### src/rtl/pipeline_ctrl_pkg.sv
// Shared pipeline definitions: control FSM encoding, forwarding-mux selects
// and the bundle of pipeline-register enables/flushes.
package pipeline_ctrl_pkg;

    typedef enum logic {
        RUN   = 1'b0,
        DWAIT = 1'b1
    } ctrl_state_e;

    localparam logic [1:0] FORWARD_NONE   = 2'b00;
    localparam logic [1:0] FORWARD_MEM_WB = 2'b01;
    localparam logic [1:0] FORWARD_EX_MEM = 2'b10;

    typedef struct packed {
        logic pc_write;
        logic if_id_write;
        logic if_id_flush;
        logic id_ex_flush;
        logic back_write;
        logic mem_wb_flush;
    } ctrl_bus_t;

    localparam ctrl_bus_t CTRL_NORMAL = '{pc_write: 1'b1, if_id_write: 1'b1, if_id_flush: 1'b0,
                                          id_ex_flush: 1'b0, back_write: 1'b1, mem_wb_flush: 1'b0};
    localparam ctrl_bus_t CTRL_FREEZE = '{pc_write: 1'b0, if_id_write: 1'b0, if_id_flush: 1'b0,
                                          id_ex_flush: 1'b0, back_write: 1'b0, mem_wb_flush: 1'b1};
    localparam ctrl_bus_t CTRL_HAZARD = '{pc_write: 1'b0, if_id_write: 1'b0, if_id_flush: 1'b0,
                                          id_ex_flush: 1'b1, back_write: 1'b1, mem_wb_flush: 1'b0};
    localparam ctrl_bus_t CTRL_BRANCH = '{pc_write: 1'b1, if_id_write: 1'b1, if_id_flush: 1'b1,
                                          id_ex_flush: 1'b0, back_write: 1'b1, mem_wb_flush: 1'b0};
    localparam ctrl_bus_t CTRL_IMEM   = '{pc_write: 1'b0, if_id_write: 1'b1, if_id_flush: 1'b1,
                                          id_ex_flush: 1'b0, back_write: 1'b1, mem_wb_flush: 1'b0};
    localparam ctrl_bus_t CTRL_RESET  = '{pc_write: 1'b0, if_id_write: 1'b0, if_id_flush: 1'b1,
                                          id_ex_flush: 1'b1, back_write: 1'b0, mem_wb_flush: 1'b1};

endpackage

### src/rtl/pipeline_ctrl_sat_counter.sv
// Saturating up-counter: counts cycles with inc high, sticks at all-ones.
module sat_counter #(
    parameter int W = 16
) (
    input  logic         clk,
    input  logic         rstn,
    input  logic         inc,
    output logic [W-1:0] count
);

    localparam logic [W-1:0] CNT_MAX = {W{1'b1}};
    localparam logic [W-1:0] CNT_ONE = {{(W-1){1'b0}}, 1'b1};

    // Count register with saturation at all-ones.
    always_ff @(posedge clk or negedge rstn) begin
        if (!rstn) begin
            count <= {W{1'b0}};
        end else if (inc && (count != CNT_MAX)) begin
            count <= count + CNT_ONE;
        end else begin
            count <= count;
        end
    end

endmodule

### src/rtl/pipeline_ctrl.sv
// Five-stage pipeline controller: arbitrates memory freeze, hazard stalls,
// branch flushes and fetch waits into register enables/flushes, plus perf counters.
module pipeline_ctrl
    import pipeline_ctrl_pkg::*;
#(
    parameter int CNT_W   = 16,
    parameter int TIMEOUT = 64
) (
    input  logic             clk,
    input  logic             rstn,
    input  logic             hazard_stall,
    input  logic             branch_taken,
    input  logic             imem_ready,
    input  logic             dmem_req,
    input  logic             dmem_ready,
    output logic             PC_Write,
    output logic             IF_ID_Write,
    output logic             IF_ID_Flush,
    output logic             ID_EX_Flush,
    output logic             Back_Write,
    output logic             MEM_WB_Flush,
    output logic             mem_err,
    output logic [CNT_W-1:0] stall_cnt,
    output logic [CNT_W-1:0] flush_cnt
);

    localparam int WAIT_W = $clog2(TIMEOUT + 1);
    localparam logic [WAIT_W-1:0] WAIT_ONE  = WAIT_W'(1);
    // The RUN cycle that starts the access already counts as wait cycle one.
    localparam logic [WAIT_W-1:0] WAIT_LAST = WAIT_W'(TIMEOUT - 1);

    ctrl_state_e       state_r;
    ctrl_state_e       state_nxt_s;
    logic [WAIT_W-1:0] wait_cnt_r;
    logic              mem_err_r;
    logic              timeout_s;
    logic              branch_flush_s;
    ctrl_bus_t         ctrl_s;

    // Next-state and priority-encoded control outputs.
    always_comb begin
        state_nxt_s    = state_r;
        ctrl_s         = CTRL_NORMAL;
        timeout_s      = 1'b0;
        branch_flush_s = 1'b0;
        if (!rstn) begin
            ctrl_s = CTRL_RESET;
        end else begin
            case (state_r)
                RUN: begin
                    if (dmem_req && !dmem_ready) begin
                        ctrl_s      = CTRL_FREEZE;
                        state_nxt_s = DWAIT;
                    end else if (hazard_stall) begin
                        ctrl_s = CTRL_HAZARD;
                    end else if (branch_taken) begin
                        ctrl_s         = CTRL_BRANCH;
                        branch_flush_s = 1'b1;
                    end else if (!imem_ready) begin
                        ctrl_s = CTRL_IMEM;
                    end else begin
                        ctrl_s = CTRL_NORMAL;
                    end
                end
                DWAIT: begin
                    if (dmem_ready) begin
                        ctrl_s      = CTRL_NORMAL;
                        state_nxt_s = RUN;
                    end else if (wait_cnt_r >= WAIT_LAST) begin
                        ctrl_s      = CTRL_FREEZE;
                        timeout_s   = 1'b1;
                        state_nxt_s = RUN;
                    end else begin
                        ctrl_s      = CTRL_FREEZE;
                        state_nxt_s = DWAIT;
                    end
                end
                default: begin
                    ctrl_s      = CTRL_RESET;
                    state_nxt_s = RUN;
                end
            endcase
        end
    end

    // State, wait counter and sticky timeout flag.
    always_ff @(posedge clk or negedge rstn) begin
        if (!rstn) begin
            state_r    <= RUN;
            wait_cnt_r <= {WAIT_W{1'b0}};
            mem_err_r  <= 1'b0;
        end else begin
            state_r   <= state_nxt_s;
            mem_err_r <= mem_err_r | timeout_s;
            if ((state_r == RUN) && (state_nxt_s == DWAIT)) begin
                wait_cnt_r <= WAIT_ONE;
            end else if ((state_r == DWAIT) && (state_nxt_s == DWAIT)) begin
                wait_cnt_r <= wait_cnt_r + WAIT_ONE;
            end else begin
                wait_cnt_r <= {WAIT_W{1'b0}};
            end
        end
    end

    assign PC_Write     = ctrl_s.pc_write;
    assign IF_ID_Write  = ctrl_s.if_id_write;
    assign IF_ID_Flush  = ctrl_s.if_id_flush;
    assign ID_EX_Flush  = ctrl_s.id_ex_flush;
    assign Back_Write   = ctrl_s.back_write;
    assign MEM_WB_Flush = ctrl_s.mem_wb_flush;
    assign mem_err      = mem_err_r;

    sat_counter #(.W(CNT_W)) u_stall_cnt (
        .clk   (clk),
        .rstn  (rstn),
        .inc   (~ctrl_s.pc_write),
        .count (stall_cnt)
    );

    sat_counter #(.W(CNT_W)) u_flush_cnt (
        .clk   (clk),
        .rstn  (rstn),
        .inc   (branch_flush_s),
        .count (flush_cnt)
    );

endmodule

### config.mk
export PLATFORM = asap7
export DESIGN_NAME = pipeline_ctrl
export DESIGN_NICKNAME = d
export VERILOG_FILES = /design/src/rtl/pipeline_ctrl_pkg.sv /design/src/rtl/pipeline_ctrl_sat_counter.sv /design/src/rtl/pipeline_ctrl.sv
export SDC_FILE = /design/constraint.sdc
export NUM_CORES = 1
export LEC_CHECK = 0
export BUFFER_PORTS_ARGS = -buffer_cell BUFx4_ASAP7_75t_R
export CORE_MARGIN = 1
export CORE_UTILIZATION = 56
export CORNER = TC
export DETAILED_ROUTE_END_ITERATION = 7
export PLACE_DENSITY = 0.9
export SYNTH_ARGS = -nofsm -noshare
export SYNTH_HDL_FRONTEND = slang
export SYNTH_SLANG_ARGS = --single-unit
export TNS_END_PERCENT = 50
### constraint.sdc
# times in ps, capacitances in fF
create_clock -name clk -period 350 [get_ports clk]
set_input_delay 35 -clock clk [delete_from_list [all_inputs] [get_ports clk]]
set_output_delay 35 -clock clk [all_outputs]
set_load 5 [all_outputs]
# Word level (Yosys, flattened, before mapping)
# Cells that the tools add are included.
dict set report op_classes {
  n_bitwise 3
  eq_ne 2
  muxes 23
  n_lt_le_gt_ge 1
  n_reduce_logical 6
  add_sub_neg 3
}
# cell n
set op_table {}
lappend op_table {{2-to-1 mux 6 bit} 6}
lappend op_table {{adder 16 x 1 -> 16 bit, second input constant} 2}
lappend op_table {{!= test 16 bit, second input constant} 2}
lappend op_table {{2-to-1 mux 7 bit} 2}
lappend op_table {{2-to-1 mux 1 bit} 13}
lappend op_table {{one-hot mux 6 bit (2 select lines)} 1}
lappend op_table {{adder 7 x 1 -> 7 bit, second input constant} 1}
lappend op_table {{greater-or-equal comparator 7 x 6 -> 1 bit, second input constant} 1}
lappend op_table {{logical AND 1 bit} 5}
lappend op_table {{NOT 1 bit} 2}
lappend op_table {{one-hot mux 1 bit (2 select lines)} 1}
lappend op_table {{zero test 1 bit} 1}
lappend op_table {{bitwise OR 1 bit} 1}
dict set report totals {
  reg_bits 41
  out_inout_bits 39
  input_bits 7
}

# Logic depth before layout (Yosys ltp)
# Gate-level depths: netlist (run 1).
dict set report depth {
  depth_word 8
  depth_mapped 7
  mapped_depth_nobuf 6
}

# By module
# Synthesis (run 1) repeated with hierarchy kept, for this count alone.
dict set report unflattened {
  hier_cells 218
  area_unflattened_um2 32.543
}
# mod seq_area_each_um2 area_per_inst_um2 cells_per_inst instances
set modules_own_cells {}
lappend modules_own_cells {sat_counter 6.065 12.101 79 2}
lappend modules_own_cells {pipeline_ctrl 3.412 8.340 60 1}

# Worst setup path before layout (run 1)
# OpenSTA, ideal clock, no wires.
dict set report synth_timing {
  kind {register to register}
  from {register u_stall_cnt.count[4]}
  to {register u_stall_cnt.count[13]}
  path_buffers 0
  stages_incl_launch_ff 6
  period_less_slack_ps 307.2
  arrival_time_ps 279.2
  setup_ps 28.0
  slack_ps 42.8
  path_cell_list {DFFASRHQNx1 OR4x1 OR3x1 OR4x1 OR5x1 XNOR2x1}
}
dict set report synth_via {
  elab_chain_len 2
}
# item line_no
set synth_lines {}
lappend synth_lines {{from (decl)} pipeline_ctrl_sat_counter.sv:8} ;# output logic [W-1:0] count
lappend synth_lines {{from (signal assigned)} pipeline_ctrl_sat_counter.sv:17} ;# count <= {W{1'b0}};
lappend synth_lines {{from (signal assigned)} pipeline_ctrl_sat_counter.sv:19} ;# count <= count + CNT_ONE;
lappend synth_lines {{from (signal assigned)} pipeline_ctrl_sat_counter.sv:21} ;# count <= count;
lappend synth_lines {{branches (longest 2 deep; another with adder 16 x 1 -> 16 bit)} -}
# Parallel ways; which one is timed is not known.
# A chain may end at the register's enable or synchronous reset.

# Final worst setup path (run 1)
dict set report layout_timing {
  from {register u_stall_cnt.count[3]}
  to {register u_stall_cnt.count[13]}
}
# Same word-level chain as after synthesis.

==> results of run 1 <==
[power groups by stage]
stage	combinational [mW]	clock [mW]	sequential, mW
floorplan	0.155	0	0.192
global placement	0.222	0	0.194
detailed placement	0.224	0	0.195
CTS	0.226	0.0690	0.191
global route	0.233	0.0733	0.194
finish	0.224	0.0678	0.191
[final cells by class]
cell class              count  share of cell area (%)
inverters                  39                   4.308
repair buffers             52                   13.07
tie cells                  41                   4.529
multi-input cells         119                   33.32
well taps                  54                   3.976
clock buffers               7                   1.546
flip-flops and latches     41                   39.25
[worst max-delay path, stage by stage (launching register included)]
cell and delay, ps:
DFFASRHQNx1 81, OR4x1 48, OR3x1 42, OR4x1 54
OR5x1 59, XNOR2x1 15
[registers in the layout, summed over array words and instances (netlist names)]
register,count
mem_err,1
wait_cnt_r,7
state_r,1
u_stall_cnt.count,16
u_flush_cnt.count,16
[routing by layer]
layer	track usage, %	wire length, um
M2	16.25	180
M7	0	0
M5	2.629	21
M4	3.773	59
M3	14.95	250
M6	0	0
[what timing repair did]
item	4_1_cts	5_1_grt
hold buffers	2	0
endpoints found under the hold margin	12	0
setup buffers	0	0
[worst max path at each step]
stage | from | cells past startpoint | to
floorplan | u_stall_cnt.count[4] | 5 | u_stall_cnt.count[13]
global placement | u_stall_cnt.count[3] | 5 | u_stall_cnt.count[13]
detailed placement | u_stall_cnt.count[3] | 5 | u_stall_cnt.count[13]
CTS | state_r | 4 | PC_Write
global route | state_r | 4 | PC_Write
finish | u_stall_cnt.count[3] | 5 | u_stall_cnt.count[13]
[per-stage QoR]
step           power (mW)  hold WS, ps  std cells  utilization [%]
6_report           0.4835        23.60        353            73.97
5_1_grt            0.4999        20.95        353            73.97
4_1_cts            0.4856        22.65        353            73.97
3_5_place_dp       0.4196        43.37        344            72.55
3_3_place_gp       0.4162        43.03        344            72.55
2_1_floorplan      0.3461        13.84        242                -
[cell families (layout without fill, tap and decap cells)]
logic type,count (synthesis),count (layout)
buf+inv,41,98
compound gates,21,21
xor+xnor,21,21
simple gates,77,77
flops,41,41
other cells,1,41
[cell usage after synthesis (2+ instances only)]
library cell,n
INVx1,39
NOR3x1,3
DFFASRHQNx1,41
NOR2x1,8
OR4x1,11
XNOR2x2,17
AO21x1,5
AND4x1,3
XNOR2x1,2
OAI21x1,9
OA21x2,4
OR2x2,4
AND3x1,8
OR5x1,2
XOR2x2,2
OR3x1,16
AND2x2,10
NAND2x1,9
==> results by group, run 1 <==
Detailed routing
  • WL/cell: 1.450 um
  • Routed Antenna Nets: 0
  • Vias per Instance: 5.847
  • 1st-iter DRT viols: 14
  • Total number of vias: 2,064
  • DRC: 0
  • Post-Route WL: 512 um
  • Pre-Repair DR Iteration Count: 4

Clocking
  • Clk root buf: BUFx2
  • Worst skew pair latency: 53 ps
  • CTS tree: done
  • CTS Buffer Depth: 2
  • Clk sinks: 41
  • H-tree depth: 2
  • Post_cts resized: 0
  • Reg clk slew, reported paths: 35 ps
  • CTS buffer count: 5

Layout
  • Commonest non-fill, non-tap cell in the layout: BUFx4
  • Fin area: 39.60 um^2
  • Layout area overhead: 29.09%
  • Reg area: 15.54 um^2
  • Fillers: 254
  • N_diodes: 0
  • Share of cells above drive strength 1: 33.11%
  • Total Nets Final: 306
  • Area of the multi-input gates: 13.19 um^2
  • Most frequent cells in the layout: BUFx4, DFFASRHQNx1, TIEHIx1

STA
  • Relative slew slack: 70.19%
  • Min cycle time layout: 316.9 ps
  • Post-route clock period utilization: 90.54%
  • Worst slew pin tran: 95.40 ps
  • Setup WS post-layout: 33.12 ps
  • Setup TNS: 0 ps
  • Max Freq: 3156 MHz
  • Fin. max-slew vios: 0
  • Setup Skew: 4.700 ps
  • RSZ-0062 raised after global routing: false
  • Final setup fails: 0
  • Final hold violations: 0

Floorplan
  • Rows: 27
  • Die height: 9.401 um
  • Core box area: 53.54 um^2
  • Chip width: 9.401 um
  • Initial core utilization: 57.30%
  • Die Area: 88.38 um^2
  • Top Ports: 46

Critical path
  • Critical Path RT: 384 ps
  • Crit Path Max Fanout: 5
  • Worst setup EP type: flop
  • Type of origin of the critical path: flop
  • CP Data Arrival Time: 351 ps
  • Reg-to-reg startpoint: u_stall_cnt.count[3]
  • R2R Path End: u_stall_cnt.count[13]
  • FF-to-FF setup slack: 33 ps
  • Reg2reg path depth: 5
  • Critical path class: flop to flop

Power
  • Int Power: 0.2921 mW
  • Clock power share: 14.0%
  • Power Density: 12,210 nW/um^2
  • Maximum vdd drop: 0.003168 V
  • Part of the power in combinational logic: 46.4%
  • LEAKAGE: 29.60 nW
  • Sw Ratio: 39.57%
  • Reg power frac: 39.6%
  • Net switching power: 0.1913 mW

Logic synthesis
  • Synth cell types: 27
  • Simple-Gate Fraction of Synth Area: 24.52%
  • Yosys top cell by area: DFFASRHQNx1
  • Most used flip-flop cell after synthesis: DFFASRHQNx1
  • Post-synth ARST share: 100.0%
  • Sequential fraction of the synthesis area: 50.67%
  • Syn_area_per_cell: 0.1519 um^2
  • Adder-Cell Fraction of Synth Area: 0%
  • Area share of the largest cell type after synthesis: 50.67%
  • Compound-cell area share of the yosys netlist: 7.414%
  • Xor and xnor fraction of the mapped netlist area: 11.07%
  • Cell Area, Synth: 30.68 um^2
  • Synth Instances: 202
  • Largest cells by area after synthesis: DFFASRHQNx1, XNOR2x2, INVx1
  • Largest family of logic cells by synthesized area: simple AND/OR/NAND/NOR gates
  • Warning count from the yosys run: 1
  • Synthesized flop and latch total: 41

Global route
  • Remaining Overflow, GRT: 0
  • Largest net degree at the start of global routing: 35
  • Overall global routing resource usage: 7.645%
  • Via count of the first global-routing pass: 1,946
  • First-pass GRT wire length: 867 um

Outcome
  • Status: completed

Placed design
  • Pre-CTS setup slack: 36.25 ps
  • Post-DP Area: 38.84 um^2
  • Port bufs: 45
  • Placer Congestion: 0.5423
  • HPWL reported at the end of detailed placement: 402.2 um

Flow run
  • Max Cap Violations: 0

Worst hold path
  • Worst hold-check path type: input port to asynchronous set/reset pin
(Power assumes the default switching activity.)
==> run 2: changes to the inputs <==
--- a/config.mk
+++ b/config.mk
@@ -10,8 +10,10 @@
 export CORE_UTILIZATION = 56
 export CORNER = TC
 export DETAILED_ROUTE_END_ITERATION = 7
-export PLACE_DENSITY = 0.9
+export PLACE_DENSITY = 0.89
 export SYNTH_ARGS = -nofsm -noshare
 export SYNTH_HDL_FRONTEND = slang
+export SYNTH_HIERARCHICAL = 1
+export SYNTH_MINIMUM_KEEP_SIZE = 0
 export SYNTH_SLANG_ARGS = --single-unit
 export TNS_END_PERCENT = 50
==> results by group, run 2 <==
Power
  • Power Density: 11,540 nW/um^2
  • Maximum vdd drop: 0.003219 V
  • Net switching power: 0.1901 mW
  • LEAKAGE: 29.71 nW
  • Part of the power in combinational logic: 45.0%
  • Reg power frac: 39.9%
  • Clock power share: 15.1%
  • Sw Ratio: 40.44%
  • Int Power: 0.2799 mW

Layout
  • Commonest non-fill, non-tap cell in the layout: BUFx4
  • Layout area overhead: 25.22%
  • Share of cells above drive strength 1: 29.97%
  • Reg area: 15.54 um^2
  • Top flop regs: u_flush_cnt/count (16), u_stall_cnt/count (16), wait_cnt_r (7)
  • Fillers: 286
  • Total Nets Final: 314
  • N_diodes: 0
  • Most frequent cells in the layout: BUFx4, INVx1, DFFASRHQNx1, TIEHIx1, OR3x1
  • Area of the multi-input gates: 14.49 um^2

Global route
  • Largest net degree at the start of global routing: 38
  • Via count of the first global-routing pass: 2,135
  • Overall global routing resource usage: 7.794%
  • First-pass GRT wire length: 919 um
  • Remaining Overflow, GRT: 0

Clocking
  • Clk sinks: 41
  • Reg clk slew, reported paths: 34 ps
  • Post-CTS Setup Repair Bufs: 0
  • CTS buffer count: 5
  • H-tree depth: 2
  • Post_cts resized: 0
  • CTS tree: done
  • Worst skew pair latency: 53 ps
  • Clk root buf: BUFx2
  • CTS Buffer Depth: 2

Floorplan
  • Chip width: 9.623 um
  • Top Ports: 46
  • Die Area: 92.60 um^2
  • Die height: 9.623 um
  • Rows: 27
  • Core box area: 55.11 um^2
  • Initial core utilization: 59.05%

Detailed routing
  • DRC: 0
  • Total number of vias: 2,237
  • WL/cell: 1.493 um
  • Pre-Repair DR Iteration Count: 2
  • 1st-iter DRT viols: 20
  • Post-Route WL: 539 um
  • Vias per Instance: 6.197
  • Routed Antenna Nets: 0

STA
  • Setup Skew: 5.085 ps
  • Min cycle time layout: 318.8 ps
  • Worst slew pin tran: 112.0 ps
  • Setup WS post-layout: 31.22 ps
  • Final setup fails: 0
  • Max Freq: 3137 MHz
  • Relative slew slack: 65.00%
  • Post-route clock period utilization: 91.08%
  • Final hold violations: 0
  • RSZ-0062 raised after global routing: false
  • Setup TNS: 0 ps
  • Fin. max-slew vios: 0

Placed design
  • HPWL reported at the end of detailed placement: 430.7 um
  • Placer Congestion: 0.5661
  • Pre-CTS setup slack: 39.11 ps
  • Port bufs: 45

Critical path
  • FF-to-FF setup slack: 31 ps
  • Worst setup EP type: flop
  • Critical path class: flop to flop
  • Reg-to-reg startpoint: state_r
  • Reg2reg path depth: 7
  • Critical Path RT: 387 ps
  • CP Data Arrival Time: 356 ps
  • Crit Path Max Fanout: 5
  • R2R Path End: u_stall_cnt/count[5]
  • Type of origin of the critical path: flop

Logic synthesis
  • Sequential fraction of the synthesis area: 47.76%
  • Post-synth ARST share: 100.0%
  • Yosys top cell by area: DFFASRHQNx1
  • Largest family of logic cells by synthesized area: simple AND/OR/NAND/NOR gates
  • Compound-cell area share of the yosys netlist: 12.41%
  • Adder-Cell Fraction of Synth Area: 0%
  • Synth cell types: 25
  • Synthesized flop and latch total: 41
  • Cell Area, Synth: 32.54 um^2
  • Simple-Gate Fraction of Synth Area: 21.42%
  • Most used flip-flop cell after synthesis: DFFASRHQNx1
  • Synth Instances: 218
  • Warning count from the yosys run: 34
  • Post-synth top cells: DFFASRHQNx1, INVx1, OR3x1, OR4x1, OA21x2
  • Xor and xnor fraction of the mapped netlist area: 10.71%
  • Largest cells by area after synthesis: DFFASRHQNx1, OR3x1, INVx1
  • Area share of the largest cell type after synthesis: 47.76%
  • Syn_area_per_cell: 0.1493 um^2

Flow run
  • Max Cap Violations: 0

Outcome
  • Status: completed

Worst hold path
  • Worst hold-check path type: input port to asynchronous set/reset pin
-- run 2: through the flow --
| step | total power [mW] | util, % | hold WS, ps | std cells | instance area (um^2) |
|---|---|---|---|---|---|
| floorplan | 0.3389 | - | 13.84 | 256 | 34.20 |
| global route | 0.4850 | 73.94 | 16.25 | 361 | 40.75 |
| detailed placement | 0.4033 | 72.51 | 40.09 | 352 | 39.96 |
| CTS | 0.4716 | 73.94 | 17.38 | 361 | 40.75 |
| global placement | 0.4005 | 72.51 | 40.13 | 352 | 39.96 |
| finish | 0.4701 | 73.94 | 18.42 | 361 | 40.75 |
-- run 2: final cells by class --
cell class              count  share of cell area [%]
flip-flops and latches     41                   38.14
multi-input cells         128                   35.56
repair buffers             49                   12.06
inverters                  41                   4.401
tie cells                  41                   4.401
well taps                  54                   3.864
clock buffers               6                   1.395
clock inverters             1                  0.1789
-- run 2: cell families (layout without fill, tap and decap cells) --
group | Yosys count | count (layout)
and+or+nand+nor | 70 | 70
AOI/OAI and AO/OA | 37 | 37
buffers and inverters | 46 | 97
xor gates and xnor gates | 21 | 21
other | 3 | 41
DFF | 41 | 41
-- run 2: layer usage --
metal,vias to the layer above,global-route usage (%),routed length [um]
M2,1222,16.17,180
M7,-,0,0
M4,32,3.239,62
M5,0,3.097,21
M3,135,15.76,275
M6,0,0,0
M1,848,-,-
-- run 2: worst max-delay path by stage --
stage / to / startpoint / cells after the start
finish: u_stall_cnt/count[5] / state_r / 7
detailed placement: u_stall_cnt/count[10] / state_r / 7
global route: u_stall_cnt/count[5] / state_r / 7
global placement: u_stall_cnt/count[5] / state_r / 7
CTS: u_stall_cnt/count[5] / state_r / 7
floorplan: u_stall_cnt/count[5] / state_r / 8
-- run 2: power groups by stage --
stage | logic [mW] | registers [mW] | clock network (mW)
after floorplan | 0.154 | 0.185 | 0
after global placement | 0.210 | 0.190 | 0
after detailed placement | 0.212 | 0.191 | 0
after CTS | 0.213 | 0.187 | 0.0716
after global routing | 0.220 | 0.190 | 0.0751
final | 0.212 | 0.188 | 0.0707
-- run 2: what timing repair did --
| action | 4_1_cts | 5_1_grt |
|---|---|---|
| setup endpoints to repair | 0 | 0 |
| hold buffers | 2 | 0 |
| hold endpoints to repair | 4 | 0 |
-- run 2: worst max-delay path, stage by stage, from the launching register on --
cell	delay (ps)
DFFASRHQNx1	80
INVx1	24
OA21x2	29
OR3x1	24
INVx1	16
OR4x1	55
OR4x1	45
XNOR2x2	30
==> run 3: changes to the inputs <==
--- a/config.mk
+++ b/config.mk
@@ -5,12 +5,13 @@
 export SDC_FILE = /design/constraint.sdc
 export NUM_CORES = 1
 export LEC_CHECK = 0
+export ABC_AREA = 1
 export BUFFER_PORTS_ARGS = -buffer_cell BUFx4_ASAP7_75t_R
 export CORE_MARGIN = 1
-export CORE_UTILIZATION = 56
+export CORE_UTILIZATION = 58
 export CORNER = TC
 export DETAILED_ROUTE_END_ITERATION = 7
-export PLACE_DENSITY = 0.89
+export PLACE_DENSITY = 0.9
 export SYNTH_ARGS = -nofsm -noshare
 export SYNTH_HDL_FRONTEND = slang
 export SYNTH_HIERARCHICAL = 1
==> results by group, run 3 <==
Power
  • Maximum vdd drop: 0.003210 V
  • LEAKAGE: 37.20 nW
  • Power Density: 11,690 nW/um^2

Global route
  • Largest net degree at the start of global routing: 43
  • First-pass GRT wire length: 1151 um
  • Overall global routing resource usage: 7.877%
  • Remaining Overflow, GRT: 0
  • Via count of the first global-routing pass: 2,608

Detailed routing
  • 1st-iter DRT viols: 38
  • Total number of vias: 2,666
  • DRC: 0
  • Pre-Repair DR Iteration Count: 3
  • Vias per Instance: 5.746
  • Post-Route WL: 678 um
  • Routed Antenna Nets: 0
  • WL/cell: 1.461 um

Clocking
  • Hold Buf Count CTS: 0
  • Clk sinks: 41
  • Worst skew pair latency: 55 ps
  • Post_cts resized: 0
  • Post-CTS Setup Repair Bufs: 0
  • CTS buffer count: 5
  • CTS Buffer Depth: 2
  • CTS tree: done
  • Reg clk slew, reported paths: 36 ps
  • Clk root buf: BUFx2
  • H-tree depth: 2

Logic synthesis
  • Syn_area_per_cell: 0.1343 um^2
  • Post-synth ARST share: 100.0%
  • Cell Area, Synth: 41.76 um^2
  • Area share of the largest cell type after synthesis: 37.22%
  • Yosys top cell by area: DFFASRHQNx1
  • Warning count from the yosys run: 34
  • Synth cell types: 24
  • Sequential fraction of the synthesis area: 37.22%
  • Post-synth top cells: NOR2x1, NAND2x1, INVx1, DFFASRHQNx1, XOR2x2
  • Synth Instances: 311
  • Most used flip-flop cell after synthesis: DFFASRHQNx1
  • Most frequent cell after synthesis: NOR2x1
  • Synthesized flop and latch total: 41
  • Largest cells by area after synthesis: DFFASRHQNx1, NOR2x1, XOR2x2

Placed design
  • HPWL reported at the end of detailed placement: 554.6 um
  • Pre-CTS setup slack: 43.31 ps
  • Port bufs: 45
  • Placer Congestion: 0.5589

STA
  • Fin. max-slew vios: 0
  • Relative slew slack: 60.27%
  • Max Freq: 3292 MHz
  • Setup Skew: 6.364 ps
  • Final setup fails: 0
  • Worst slew pin tran: 127.1 ps
  • Final hold violations: 0
  • Min cycle time layout: 303.8 ps
  • RSZ-0062 raised after global routing: false
  • Post-route clock period utilization: 86.80%
  • Setup TNS: 0 ps
  • Setup WS post-layout: 46.21 ps

Layout
  • Layout area overhead: 21.23%
  • Total Nets Final: 408
  • Most frequent cells in the layout: NOR2x1, NAND2x1, INVx1
  • Share of cells above drive strength 1: 29.35%
  • N_diodes: 0
  • Area of the multi-input gates: 23.02 um^2
  • Util after Layout: 71.79%
  • Top flop regs: u_flush_cnt/count (16), u_stall_cnt/count (16), wait_cnt_r (7)
  • Fillers: 350
  • Commonest non-fill, non-tap cell in the layout: NOR2x1
  • Reg area: 15.54 um^2

Floorplan
  • Top Ports: 46
  • Chip width: 10.48 um
  • Initial core utilization: 59.22%
  • Core box area: 70.51 um^2
  • Rows: 31
  • Die height: 10.48 um
  • Die Area: 109.9 um^2

Critical path
  • Critical path class: flop to flop
  • Worst setup EP type: flop
  • CP Data Arrival Time: 342 ps
  • Type of origin of the critical path: flop
  • Crit Path Max Fanout: 5
  • Critical Path RT: 388 ps
  • Reg2reg path depth: 8

Flow run
  • Max Cap Violations: 0

Worst hold path
  • Worst hold-check path type: input port to asynchronous set/reset pin

Outcome
  • Status: completed
[run 3: changes by cell type in the layout (fill, tap and decap cells not counted), moves of 9 or more]
cell / delta
NOR2x1: +49
NAND2x1: +43
XOR2x2: +25
OR3x1: -19
OR4x1: -16
OA21x2: -11
NAND3x1: +10
OAI21x1: +9
[run 3: path summary, 6_finish.rpt]
check,slack (ps),startpoint,end
setup reg to reg,46,state_r,u_stall_cnt/count[11]
setup / recovery,46,state_r,u_stall_cnt/count[11]
min in group clk,37,rstn,state_r
hold reg to reg,60,u_stall_cnt/count[15],u_stall_cnt/count[15]
hold / removal,18,rstn,u_flush_cnt/count[1]
max in group asynchronous,298,rstn,u_stall_cnt/count[14]
[run 3: logic make-up after synthesis]
| kind of cell | share of synthesized area (%) |
|---|---|
| flip-flops | 37.22 |
| XOR/XNOR | 11.91 |
| AND/OR/NAND/NOR | 34.71 |
| other | 0.3142 |
| AO/OA/AOI/OAI | 8.520 |
| buffers and inverters | 7.332 |
[run 3: metrics by stage]
step                      hold WS [ps]  std cells  total power, mW  area, um^2
after floorplan                  13.84        349           0.4287       43.42
after global placement           61.39        456           0.5021       49.70
after detailed placement         62.02        456           0.5060       49.70
after CTS                        18.85        464           0.5948       50.62
after global routing             18.94        464           0.6116       50.62
final                            17.79        464           0.5917       50.62
[run 3: worst max-delay path: stages (launching register included)]
cell and delay (ps):
DFFASRHQNx1 71, BUFx3 31, OR3x1 35, AO21x2 34
NAND3x1 37, NOR2x1 32, NAND2x1 20, OAI21x1 12
NAND2x1 15
[run 3: area by class of cell]
class                      instances  share of cell area (%)
clock buffer                       8                   1.815
inverter                          58                   5.472
multi-input combinational        207                   45.48
sequential                        41                   30.70
tap                               62                   3.571
tie                               41                   3.543
timing repair buffer              47                   9.418
[run 3: report_power, final]
| part | switching (mW) | leakage [nW] | total [mW] | internal, mW |
|---|---|---|---|---|
| Sequential | 0.0457 | 6.72 | 0.199 | 0.153 |
| Combinational | 0.172 | 29.4 | 0.301 | 0.129 |
| Clock | 0.0459 | 1.13 | 0.0915 | 0.0456 |
| Total | 0.264 | 37.2 | 0.592 | 0.328 |
[run 3: layer usage]
layer	vias up	routed length, um	GRT usage, %	part of all wire, %
M7	-	0	0	0
M4	29	48	2.278	7.1
M6	0	0	0	0
M5	0	23	2.256	3.4
M2	1463	246	16.62	36
M3	112	359	17.07	53
M1	1062	-	-	-
